$ cat config.mk
export PLATFORM = ihp-sg13g2
export DESIGN_NAME = ext_mem_bridge_flat
export DESIGN_NICKNAME = d
export VERILOG_FILES = /design/src/rtl/ext_mem_bridge_pkg.sv /design/src/rtl/ext_mem_bridge_if.sv /design/src/rtl/mem_wait_counter.sv /design/src/rtl/ext_mem_bridge.sv /design/src/flat_wrapper.sv
export SDC_FILE = /design/constraint.sdc
export NUM_CORES = 1
export LEC_CHECK = 0
export ABC_CLOCK_PERIOD_IN_PS = 2700
export BUFFER_PORTS_ARGS = -buffer_cell sg13g2_buf_2
export CORE_AREA = 17 17 104 107
export DETAILED_ROUTE_END_ITERATION = 16
export DIE_AREA = 0 0 121 124
export PLACE_DENSITY = 0.73
export SYNTH_ARGS = -nofsm -noshare
export SYNTH_HDL_FRONTEND = slang
export SYNTH_SLANG_ARGS = --single-unit
$ cat constraint.sdc
create_clock -name clk -period 2.7 [get_ports clk]
set_input_delay 0.135 -clock clk [delete_from_list [all_inputs] [get_ports clk]]
set_output_delay 0.135 -clock clk [all_outputs]
set_load 0.05 [all_outputs]
$ cat src/rtl/ext_mem_bridge_pkg.sv
// Shared types and constants for the external SRAM bridge: FSM states,
// bus polarities and strobe bundle.
package ext_mem_bridge_pkg;

  typedef enum logic [2:0] {
    ST_IDLE   = 3'd0,
    ST_SETUP  = 3'd1,
    ST_ACCESS = 3'd2,
    ST_HOLD   = 3'd3,
    ST_DONE   = 3'd4
  } bridge_state_t;

  // mem_rw polarity of the core
  localparam logic RW_READ  = 1'b1;
  localparam logic RW_WRITE = 1'b0;

  // SRAM strobes are active low
  localparam logic STROBE_ON  = 1'b0;
  localparam logic STROBE_OFF = 1'b1;

  localparam int WAIT_MAX = 15;

  typedef struct packed {
    logic ce_n;
    logic oe_n;
    logic we_n;
    logic data_oe;
  } strobe_t;

  localparam strobe_t STROBE_IDLE = '{
    ce_n:    STROBE_OFF,
    oe_n:    STROBE_OFF,
    we_n:    STROBE_OFF,
    data_oe: 1'b0
  };

  // Counter width able to hold wait_cycles, never narrower than one bit.
  function automatic int cnt_width(input int wait_cycles);
    if (wait_cycles < 2) begin
      return 1;
    end
    return $clog2(wait_cycles + 1);
  endfunction

endpackage

$ cat src/rtl/ext_mem_bridge_if.sv
// Core-side request bus and SRAM-side pad bus of the bridge, plus the FSM
// state as a debug view.
interface ext_mem_bridge_if #(
  parameter int DATA_W = 8
);
  import ext_mem_bridge_pkg::*;

  // Handshake: core_req is the valid; it is sampled only while the bridge is
  // idle, must be held until core_ready, and core_ready is a one-cycle pulse
  // marking completion (read data is valid on core_rdata from that cycle on).
  logic              core_req;
  logic              core_rw;
  logic [7:0]        core_addr_h;
  logic [7:0]        core_addr_l;
  logic [DATA_W-1:0] core_wdata;
  logic [DATA_W-1:0] core_rdata;
  logic              core_ready;
  logic              busy;

  logic [15:0]       ext_addr;
  logic [DATA_W-1:0] ext_data_o;
  logic              ext_data_oe;
  logic [DATA_W-1:0] ext_data_i;
  logic              ext_ce_n;
  logic              ext_oe_n;
  logic              ext_we_n;

  bridge_state_t     dbg_state;

  modport slave (
    input  core_req, core_rw, core_addr_h, core_addr_l, core_wdata,
    input  ext_data_i,
    output core_rdata, core_ready, busy,
    output ext_addr, ext_data_o, ext_data_oe, ext_ce_n, ext_oe_n, ext_we_n,
    output dbg_state
  );

  modport master (
    output core_req, core_rw, core_addr_h, core_addr_l, core_wdata,
    output ext_data_i,
    input  core_rdata, core_ready, busy,
    input  ext_addr, ext_data_o, ext_data_oe, ext_ce_n, ext_oe_n, ext_we_n,
    input  dbg_state
  );

endinterface

$ cat src/rtl/mem_wait_counter.sv
// Loadable down-counter timing the ACCESS phase; expired_o is registered and
// high in the final ACCESS cycle.
module mem_wait_counter
  import ext_mem_bridge_pkg::*;
#(
  parameter int WAIT_CYCLES = 2
) (
  input  logic clk,
  input  logic rst_n,
  input  logic load_i,
  input  logic en_i,
  output logic expired_o
);

  localparam int              CNT_W    = cnt_width(WAIT_CYCLES);
  localparam logic [CNT_W-1:0] LOAD_VAL = CNT_W'(WAIT_CYCLES);

  logic [CNT_W-1:0] cnt_q;
  logic [CNT_W-1:0] cnt_d;
  logic             expired_q;
  logic             expired_d;

  always_comb begin
    cnt_d     = cnt_q;
    expired_d = expired_q;
    if (load_i) begin
      cnt_d     = LOAD_VAL;
      expired_d = (LOAD_VAL == '0);
    end else if (en_i && (cnt_q != '0)) begin
      cnt_d     = cnt_q - CNT_W'(1);
      // Flag goes high together with the counter reaching zero.
      expired_d = (cnt_q == CNT_W'(1));
    end
  end

  always_ff @(posedge clk or negedge rst_n) begin
    if (!rst_n) begin
      cnt_q     <= '0;
      expired_q <= 1'b0;
    end else begin
      cnt_q     <= cnt_d;
      expired_q <= expired_d;
    end
  end

  assign expired_o = expired_q;

endmodule

$ cat src/rtl/ext_mem_bridge.sv
// Turns single core memory requests into SETUP / ACCESS / HOLD / DONE cycles
// on an asynchronous SRAM, stalling the core until core_ready.
module ext_mem_bridge
  import ext_mem_bridge_pkg::*;
#(
  parameter int WAIT_CYCLES = 2,
  parameter int DATA_W      = 8
) (
  input  logic            clk,
  input  logic            rst_n,
  ext_mem_bridge_if.slave bus
);

  localparam int WAIT_EFF = (WAIT_CYCLES > WAIT_MAX) ? WAIT_MAX : WAIT_CYCLES;

  bridge_state_t     state_q;
  bridge_state_t     state_d;
  logic              rw_q;
  logic              rw_d;
  logic [15:0]       addr_q;
  logic [15:0]       addr_d;
  logic [DATA_W-1:0] wdata_q;
  logic [DATA_W-1:0] wdata_d;
  logic [DATA_W-1:0] rdata_q;
  logic [DATA_W-1:0] rdata_d;
  logic              ready_q;
  logic              ready_d;
  logic              busy_q;
  logic              busy_d;
  strobe_t           strobe_q;
  strobe_t           strobe_d;

  logic              cnt_load;
  logic              cnt_en;
  logic              cnt_expired;

  assign cnt_load = (state_q == ST_SETUP);
  assign cnt_en   = (state_q == ST_ACCESS);

  mem_wait_counter #(
    .WAIT_CYCLES (WAIT_EFF)
  ) u_wait_cnt (
    .clk       (clk),
    .rst_n     (rst_n),
    .load_i    (cnt_load),
    .en_i      (cnt_en),
    .expired_o (cnt_expired)
  );

  // Next state and the latched transaction fields.
  always_comb begin
    state_d = state_q;
    rw_d    = rw_q;
    addr_d  = addr_q;
    wdata_d = wdata_q;
    rdata_d = rdata_q;
    case (state_q)
      ST_IDLE: begin
        if (bus.core_req) begin
          rw_d    = bus.core_rw;
          addr_d  = {bus.core_addr_h, bus.core_addr_l};
          wdata_d = bus.core_wdata;
          state_d = ST_SETUP;
        end
      end
      ST_SETUP: begin
        state_d = ST_ACCESS;
      end
      ST_ACCESS: begin
        if (cnt_expired) begin
          if (rw_q == RW_READ) begin
            rdata_d = bus.ext_data_i;
            state_d = ST_DONE;
          end else begin
            state_d = ST_HOLD;
          end
        end
      end
      ST_HOLD: begin
        state_d = ST_DONE;
      end
      ST_DONE: begin
        state_d = ST_IDLE;
      end
      default: begin
        state_d = ST_IDLE;
      end
    endcase
  end

  // Outputs are decoded from the next state and registered, so every pin
  // reflects the state it belongs to without a combinational path.
  always_comb begin
    strobe_d = STROBE_IDLE;
    ready_d  = 1'b0;
    busy_d   = (state_d != ST_IDLE);
    case (state_d)
      ST_SETUP: begin
        strobe_d.ce_n = STROBE_ON;
        if (rw_d == RW_READ) begin
          strobe_d.oe_n = STROBE_ON;
        end else begin
          strobe_d.data_oe = 1'b1;
        end
      end
      ST_ACCESS: begin
        strobe_d.ce_n = STROBE_ON;
        if (rw_d == RW_READ) begin
          strobe_d.oe_n = STROBE_ON;
        end else begin
          strobe_d.we_n    = STROBE_ON;
          strobe_d.data_oe = 1'b1;
        end
      end
      ST_HOLD: begin
        // we_n already released; address and data stay driven one more cycle.
        strobe_d.ce_n    = STROBE_ON;
        strobe_d.data_oe = 1'b1;
      end
      ST_DONE: begin
        ready_d = 1'b1;
      end
      default: begin
        strobe_d = STROBE_IDLE;
      end
    endcase
  end

  always_ff @(posedge clk or negedge rst_n) begin
    if (!rst_n) begin
      state_q  <= ST_IDLE;
      rw_q     <= RW_READ;
      addr_q   <= '0;
      wdata_q  <= '0;
      rdata_q  <= '0;
      ready_q  <= 1'b0;
      busy_q   <= 1'b0;
      strobe_q <= STROBE_IDLE;
    end else begin
      state_q  <= state_d;
      rw_q     <= rw_d;
      addr_q   <= addr_d;
      wdata_q  <= wdata_d;
      rdata_q  <= rdata_d;
      ready_q  <= ready_d;
      busy_q   <= busy_d;
      strobe_q <= strobe_d;
    end
  end

  assign bus.core_rdata  = rdata_q;
  assign bus.core_ready  = ready_q;
  assign bus.busy        = busy_q;
  assign bus.ext_addr    = addr_q;
  assign bus.ext_data_o  = wdata_q;
  assign bus.ext_data_oe = strobe_q.data_oe;
  assign bus.ext_ce_n    = strobe_q.ce_n;
  assign bus.ext_oe_n    = strobe_q.oe_n;
  assign bus.ext_we_n    = strobe_q.we_n;
  assign bus.dbg_state   = state_q;

endmodule

$ cat src/flat_wrapper.sv
// flat-port wrapper written by rule: the top's interface ports become plain ports
module ext_mem_bridge_flat import ext_mem_bridge_pkg::*;
#(
  parameter int WAIT_CYCLES = 2,
  parameter int DATA_W      = 8
)
  (clk, rst_n, bus_core_req, bus_core_rw, bus_core_addr_h, bus_core_addr_l, bus_core_wdata, bus_ext_data_i, bus_core_rdata, bus_core_ready, bus_busy, bus_ext_addr, bus_ext_data_o, bus_ext_data_oe, bus_ext_ce_n, bus_ext_oe_n, bus_ext_we_n, bus_dbg_state);
  ext_mem_bridge_if #(.DATA_W(DATA_W)) bus_i ();
  input  logic clk;
  input  logic rst_n;
  input wire logic [$bits(bus_i.core_req)-1:0] bus_core_req;
  input wire logic [$bits(bus_i.core_rw)-1:0] bus_core_rw;
  input wire logic [$bits(bus_i.core_addr_h)-1:0] bus_core_addr_h;
  input wire logic [$bits(bus_i.core_addr_l)-1:0] bus_core_addr_l;
  input wire logic [$bits(bus_i.core_wdata)-1:0] bus_core_wdata;
  input wire logic [$bits(bus_i.ext_data_i)-1:0] bus_ext_data_i;
  output wire logic [$bits(bus_i.core_rdata)-1:0] bus_core_rdata;
  output wire logic [$bits(bus_i.core_ready)-1:0] bus_core_ready;
  output wire logic [$bits(bus_i.busy)-1:0] bus_busy;
  output wire logic [$bits(bus_i.ext_addr)-1:0] bus_ext_addr;
  output wire logic [$bits(bus_i.ext_data_o)-1:0] bus_ext_data_o;
  output wire logic [$bits(bus_i.ext_data_oe)-1:0] bus_ext_data_oe;
  output wire logic [$bits(bus_i.ext_ce_n)-1:0] bus_ext_ce_n;
  output wire logic [$bits(bus_i.ext_oe_n)-1:0] bus_ext_oe_n;
  output wire logic [$bits(bus_i.ext_we_n)-1:0] bus_ext_we_n;
  output wire logic [$bits(bus_i.dbg_state)-1:0] bus_dbg_state;
  assign bus_i.core_req = bus_core_req;
  assign bus_i.core_rw = bus_core_rw;
  assign bus_i.core_addr_h = bus_core_addr_h;
  assign bus_i.core_addr_l = bus_core_addr_l;
  assign bus_i.core_wdata = bus_core_wdata;
  assign bus_i.ext_data_i = bus_ext_data_i;
  assign bus_core_rdata = bus_i.core_rdata;
  assign bus_core_ready = bus_i.core_ready;
  assign bus_busy = bus_i.busy;
  assign bus_ext_addr = bus_i.ext_addr;
  assign bus_ext_data_o = bus_i.ext_data_o;
  assign bus_ext_data_oe = bus_i.ext_data_oe;
  assign bus_ext_ce_n = bus_i.ext_ce_n;
  assign bus_ext_oe_n = bus_i.ext_oe_n;
  assign bus_ext_we_n = bus_i.ext_we_n;
  assign bus_dbg_state = bus_i.dbg_state;
  ext_mem_bridge #(.WAIT_CYCLES(WAIT_CYCLES), .DATA_W(DATA_W)) u_core (.clk(clk), .rst_n(rst_n), .bus(bus_i));
endmodule
Word-level counts from Yosys, hierarchy flattened
Cells that the tools add are included.
{"block": "op_classes", "addsub": 1, "n_eq_ne": 8, "muxes": 17, "reduce_logical": 9}
{"op": "$eq A3 B2 Y1 const B", "n": 4}
{"op": "$pmux W3 S4", "n": 1}
{"op": "$mux W1", "n": 9}
{"op": "$mux W3", "n": 3}
{"op": "$eq A3 B1 Y1 const B", "n": 2}
{"op": "$mux W2", "n": 3}
{"op": "$reduce_bool A2 Y1", "n": 2}
{"op": "$eq A3 B3 Y1 const B", "n": 1}
{"op": "$logic_not A3 Y1", "n": 1}
{"op": "$pmux W1 S3", "n": 1}
{"op": "$reduce_and A3 Y1", "n": 1}
{"op": "$reduce_bool A3 Y1", "n": 1}
{"op": "$reduce_or A3 Y1", "n": 1}
{"op": "$eq A2 B1 Y1 const B", "n": 1}
{"op": "$reduce_and A2 Y1", "n": 1}
{"op": "$reduce_or A2 Y1", "n": 1}
{"op": "$sub A2 B1 Y2 const B", "n": 1}
{"op": "$logic_and A1 B1 Y1", "n": 1}
{"block": "word_totals", "register_bits": 45, "in_bits": 36, "output_inout_bits": 41}

Longest topological paths before layout
Gate-level depths: netlist of the first run.
{"block": "logic_depth", "ltp_word": 6, "ltp_mapped": 6}

Cells and area by module
A second synthesis of the first run with hierarchy kept.
{"block": "hier_totals", "cells_unflattened": 121, "hier_area_um2": 3191.5}
{"mod": "ext_mem_bridge", "n_inst": 1, "cells_per_inst": 110, "area_per_inst_um2": 2964.7, "seq_area_each_um2": 2008.5}
{"mod": "mem_wait_counter", "n_inst": 1, "cells_per_inst": 11, "area_per_inst_um2": 226.8, "seq_area_each_um2": 147.0}

Least setup slack after synthesis of the first run
No wires, ideal clock.
{"block": "synth_timing", "kind": "register to register", "from": "reg u_core.state_q[1], in the netlist u_core.bus.dbg_state[1]", "to": "reg u_core.rdata_q[0], in the netlist u_core.bus.core_rdata[0]", "setup_time_ps": 123, "arrival_ps": 1079, "required_time_ps": 2577, "path_slack_ps": 1498, "stages_incl_launch_ff": 4, "period_less_slack_ps": 1202, "path_cell_list": "dfrbpq_1 > inv_4 > nor4_2 > mux2_1"}
{"block": "synth_between", "elab_chain_cells": 2}
{"element": "from (decl)", "line": "ext_mem_bridge.sv:16", "source": "bridge_state_t state_q;"}
{"element": "from (signal assigned)", "line": "ext_mem_bridge.sv:140", "source": "state_q <= state_d;"}
{"element": "$eq A3 B2 Y1", "line": "ext_mem_bridge.sv:57", "source": "case (state_q)"}
{"element": "$reduce_and A3 Y1 (no line)"}
{"element": "to (signal assigned)", "line": "ext_mem_bridge.sv:144", "source": "rdata_q <= rdata_d;"}
{"element": "to (decl)", "line": "ext_mem_bridge.sv:24", "source": "logic [DATA_W-1:0] rdata_q;"}
Every way passes these cells.
A chain may end at the register's enable or synchronous reset.

==> results.txt, run 1 <==
startpoint types - flop
post-cts sizing count - 0
CP cell instances - or2_1 > or2_1 > buf_1 > buf_1 > mux2_1
Crit. path cell count - 5
Placed Area - 3960 um2
mean routed wirelength per cell - 25.9 um
post-layout min period - 1.38 ns
Tightest Pin Transition - 0.226 ns
H-tree levels - 3
Clock Sink Count - 44
crit-path leading delay family - buffers and inverters
clk_skew - 0.00434 ns
P per Cell Area - 683 nW/um2
post-DP HPWL - 4.78 mm
final period utilization - 51.2%
Post-Layout Inst Area - 4110 um2
CP startpoint - u_core.bus.core_ready
antenna violations before repair - 0
mean area per synthesized cell - 25.4 um2
RSZ-0062 raised after global routing - false
Max Cap Viol - 0
syn nets - 166
register-to-register setup slack - 1.32 ns
Yosys top cell area share - 65.3%
area added between synthesis and finish - 24.6%
top-count cell post-synth - dfrbpq_1
global-route wire length before repair - 9.17 mm
WL Metal4 - 0 um
worst vdd ir - 3.65 mV
IO Pins - 77
Final ANT Viol Nets - 0
# nets final - 260
synth top area cells - dfrbpq_1, mux2_1, buf_8
top_reg_cell synth - dfrbpq_1
Seq cells post-synth - 44
Vias/cell - 5.31
Chip Width - 121 um
Hold WC Path Type - input pin to flop
PortBufs - 76
post-synth cell types - 22
fmax - 0.723 GHz
hold buffers post-CTS - 0
Reg2Reg Capture Point - u_core.bus.ext_addr[4]
CP endpoint - u_core.bus.ext_addr[4]
RePlAce Congestion - 0.488
synth warn - 1
Well Taps - 0
GR Util All Layers - 5.59%
worst r2r src - u_core.bus.core_ready
DRT Wirelength - 5.85 mm
Critical Path RT - 2.81 ns
Slew Viols, Final - 0
Antenna Cells - 0
total number of vias - 1,199
slowest stage cell, crit path - dfrbpq_1
R2R depth - 5
Worst-path clk slew - 0.04 ns
sequential fraction of the synthesis area - 65.3%
worst skew pair latency - 0.23 ns
wl on Metal2 - 2.86 mm
leading area contributor after synthesis - dfrbpq_1
fin cells - 226
status - finished clean
Routed Metal3 length - 2.98 mm
Worst Setup End Kind - flop
1st-pass router iterations - 3
Worst EP arrival - 1.49 ns
largest stage delay on the critical path - 0.26 ns
max-fanout violation count - 0
DRT iter0 DRCs - 61
critical path class - flop to flop
Slew headroom - 91.0%
core area - 7510 um2
CTS tree - done
Leak - 241 nW
final hold vios - 0
CTS max path bufs - 2
Setup Buffers After CTS - 0
Cell Rows - 23
Die Area - 15,000 um2
setup violators final - 0
detailed-route DRC error count - 0
dpl cells - 213
vias in the first global route - 1,360
CTS Root Cell - buf_4
TritonCTS buffer count - 9
worst path bufs/invs - 2
share of cells above drive strength 1 - 39.4%
CP max FO - 8
synthesized instance count - 130
Commonest cells post-synth - dfrbpq_1, mux2_1, inv_1
die height - 124 um
largest net degree at the start of global routing - 9
setup TNS - 0 ns
Mapped Area - 3300 um2
total gr overflow - 0
Initial Util - 44.0%
layout make-up:
type | count | area [um2]
clock buffers | 9 | 131
multi-input cells | 70 | 962
fillers | 396 | 3400
inverters | 10 | 59.9
clock inverters | 4 | 21.8
flip-flops and latches | 44 | 2160
repair buffers | 89 | 784
where the power goes:
group | switching, mW | total (mW) | internal (mW)
clock network | 0.136 | 0.263 | 0.127
registers | 0.114 | 1.43 | 1.31
logic | 0.713 | 1.12 | 0.407
total | 0.963 | 2.81 | 1.85
stage by stage:
| step | hold WS (ns) | setup slack (ns) | util, % | power, mW |
|---|---|---|---|---|
| floorplan | 0.232 | 1.50 | - | 2.29 |
| global placement | 0.307 | 1.38 | 52.7 | 2.56 |
| detailed placement | 0.309 | 1.31 | 52.7 | 2.57 |
| CTS | 0.0834 | 1.31 | 54.8 | 2.84 |
| global route | 0.0683 | 1.20 | 54.8 | 2.95 |
| finish | 0.0964 | 1.32 | 54.8 | 2.81 |
worst min path at each step:
stage / startpoint / to / slack (ns) / cells past startpoint
after global placement: u_core.bus.core_rdata[3] / u_core.bus.core_rdata[3] / 0.31 / 1
after floorplan: rst_n / u_core.bus.busy / 0.23 / 0
after CTS: bus_core_addr_h[0] / u_core.bus.ext_addr[8] / 0.08 / 2
final: bus_core_addr_h[0] / u_core.bus.ext_addr[8] / 0.1 / 2
after global routing: bus_core_addr_l[2] / u_core.bus.ext_addr[2] / 0.07 / 2
after detailed placement: u_core.bus.core_rdata[0] / u_core.bus.core_rdata[0] / 0.31 / 1
cells by family after synthesis:
family,after synthesis,share of synthesized area (%)
flip-flops,44,65.3
multiplexers,33,18.2
AND/OR/NAND/NOR,19,5.60
AO/OA/AOI/OAI,18,5.33
buffers and inverters,16,5.60
worst register-to-register path: stages, from the launching register on:
cell and delay (ns):
dfrbpq_1 0.26, or2_1 0.16, or2_1 0.20, buf_1 0.19, buf_1 0.24, mux2_1 0.22
placed cells by master, fill, tap and decap left out, drive strengths merged:
cell	netlist	routed
a21o	1	1
a21oi	8	8
a221oi	1	1
a22oi	2	2
and3	1	1
buf	6	98
dfrbpq	44	44
inv	10	14
mux2	33	33
nand2	1	1
nand2b	5	5
nand3	2	2
nor2	4	4
nor2b	1	1
nor3	1	1
nor4	1	1
o21ai	6	6
or2	3	3
per-layer routing:
metal / part of all wire (%) / track usage, %
Metal5: 0 / 0
Metal3: 51 / 10.2
Metal4: 0 / 0
Metal2: 49 / 12.4
flip-flops by register name (all words and copies together) (netlist names), 2 cells and up:
register,flops
u_core.bus.core_rdata,8
u_core.bus.dbg_state,2
u_core.bus.ext_addr,16
u_core.u_wait_cnt.cnt_q,2
u_core.bus.ext_data_o,8
Power figures use the tool's default switching activity.
==> run 2, diff against run 1 <==
Settings changed: ABC_CLOCK_PERIOD_IN_PS 2700 to 1300.
Clock period 2.7 ns to 1.3 ns, I/O delays scaled along.
==> results.txt, run 2 (same netlist as run 1, synthesis figures left out) <==
status - finished clean
Worst Setup End Kind - flop
P per Cell Area - 1400 nW/um2 (+110%)
RePlAce Congestion - 0.486 (-0.37%)
IO Pins - 77 (unchanged)
Critical Path RT - 1.41 ns (-1.40 ns)
GR Util All Layers - 5.55% (-0.041 points)
area added between synthesis and finish - 26.7%
startpoint types - flop
Setup Buffers After CTS - 0 (unchanged)
fillers - 397 (+0.25%)
DRT Wirelength - 6.04 mm (+3.2%)
final hold vios - 0 (unchanged)
post-cts sizing count - 0 (unchanged)
hold buffers post-CTS - 0 (unchanged)
Die Area - 15,000 um2 (unchanged)
max reg flops - 16 (unchanged)
post-layout min period - 1.17 ns (-0.213 ns)
worst vdd ir - 16.1 mV (+340%)
Leak - 237 nW (-1.5%)
Worst-path clk slew - 0.05 ns (about the same)
switching share of power - 34.5% (+0.20 points)
global-route wire length before repair - 9.05 mm (-1.3%)
Slew Viols, Final - 0 (unchanged)
CTS max path bufs - 2 (unchanged)
H-tree levels - 3 (unchanged)
mean routed wirelength per cell - 25.9 um (+0.11%)
Well Taps - 0 (unchanged)
worst skew pair latency - 0.23 ns (about the same)
total number of vias - 1,253 (+4.5%)
CTS tree - done
final period utilization - 90.0% (+39 points)
vias in the first global route - 1,367 (+0.51%)
Max Cap Viol - 0 (unchanged)
die height - 124 um (unchanged)
Hold WC Path Type - input pin to flop
commonest non-fill, non-tap cells in the layout - buf_2, dfrbpq_1, mux2_1, buf_1, inv_1
Slew headroom - 91.1% (+0.15 points)
# nets final - 267 (+2.7%)
Flop pwr share - 50.2% (-0.6 points)
setup TNS - 0 ns (unchanged)
register area - 2160 um2 (unchanged)
Antenna Cells - 0 (unchanged)
PortBufs - 76 (unchanged)
combinational power share - 40.3% (+0.4 points)
CP max FO - 8 (unchanged)
Tightest Pin Transition - 0.223 ns (-0.00387 ns)
max-fanout violation count - 0 (unchanged)
1st-pass router iterations - 4 (+1)
TritonCTS buffer count - 9 (unchanged)
post-DP HPWL - 4.89 mm (+2.3%)
share of cells above drive strength 1 - 38.6% (-0.75 points)
Cell Rows - 23 (unchanged)
Worst EP arrival - 1.28 ns (-0.21 ns)
clk_skew - 0.00280 ns (-0.00154 ns)
Clock Sink Count - 44 (unchanged)
Final ANT Viol Nets - 0 (unchanged)
Chip Width - 121 um (unchanged)
Cell Int Power - 3.85 mW (+110%)
largest net degree at the start of global routing - 9 (unchanged)
register-to-register setup slack - 0.13 ns (-1.19 ns)
post-route core utilization - 55.7% (+0.94 points)
NetSw - 2.02 mW (+110%)
detailed-route DRC error count - 0 (unchanged)
multi-input logic area - 962 um2 (unchanged)
setup violators final - 0 (unchanged)
Initial Util - 44.0% (unchanged)
Final Hold Slack - 0.0162 ns (-0.0802 ns)
core area - 7510 um2 (unchanged)
antenna violations before repair - 0 (unchanged)
clock share of power - 9.5% (about the same)
Vias/cell - 5.38 (+1.4%)
DRT iter0 DRCs - 71 (+16%)
total gr overflow - 0 (unchanged)
fmax - 0.855 GHz (+18%)
commonest non-fill, non-tap cell in the layout - buf_2
RSZ-0062 raised after global routing - false
Overall Power - 5.87 mW (+110%)
CTS Root Cell - buf_4
critical path class - flop to flop
-- run 2: cell count changes in the layout (fill, tap and decap cells not counted), sizes merged --
| cell | previous run | this run |
|---|---|---|
| buf | 98 | 103 |
| dlygate4sd3 | 0 | 2 |
-- run 2: metal layers --
metal   wire [um]  track usage [%]
Metal5         55                0
Metal4         40                0
Metal3       2880             9.50
Metal2       3060             13.0
-- run 2: through the flow --
stage / worst slack, ns / cells / cell area, um2
4_1_cts: 0.0949 / 231 / 4150
3_3_place_gp: 0.203 / 218 / 4000
3_5_place_dp: 0.116 / 218 / 4000
6_report: 0.130 / 233 / 4180
2_1_floorplan: 0.0980 / 130 / 3300
5_1_grt: 0.0160 / 233 / 4180
-- run 2: power by group through the flow --
| stage | sequential, mW | combinational (mW) | clock [mW] |
|---|---|---|---|
| global placement | 2.98 | 2.35 | 0 |
| detailed placement | 2.98 | 2.38 | 0 |
| finish | 2.95 | 2.36 | 0.556 |
| global route | 3.01 | 2.51 | 0.623 |
| floorplan | 3.86 | 0.896 | 0 |
| CTS | 2.96 | 2.39 | 0.575 |
-- run 2: final cells by class --
cell class | count | share of cell area, %
Clock inverter | 4 | 0.520
Inverter | 10 | 1.43
Timing Repair Buffer | 96 | 20.4
Multi-Input combinational cell | 70 | 23.0
Sequential cell | 44 | 51.5
Clock buffer | 9 | 3.12
-- run 2: path summary, 6_finish.rpt --
kind | start | to | depth (start not counted)
setup / recovery | u_core.bus.dbg_state[0] | u_core.bus.ext_addr[11] | 4
hold / removal | bus_core_req | u_core.bus.busy | 3
setup reg to reg | u_core.bus.dbg_state[0] | u_core.bus.ext_addr[11] | 4
hold reg to reg | u_core.bus.core_rdata[1] | u_core.bus.core_rdata[1] | 1
max in group asynchronous | rst_n | u_core.bus.ext_addr[15] | 3
min in group asynchronous | rst_n | u_core.bus.core_rdata[1] | 1
-- run 2: worst max-delay path, stage by stage, from the launching register on --
cell      delay (ns)
dfrbpq_1        0.23
or2_1           0.15
or2_1           0.21
buf_1           0.25
mux2_1          0.21
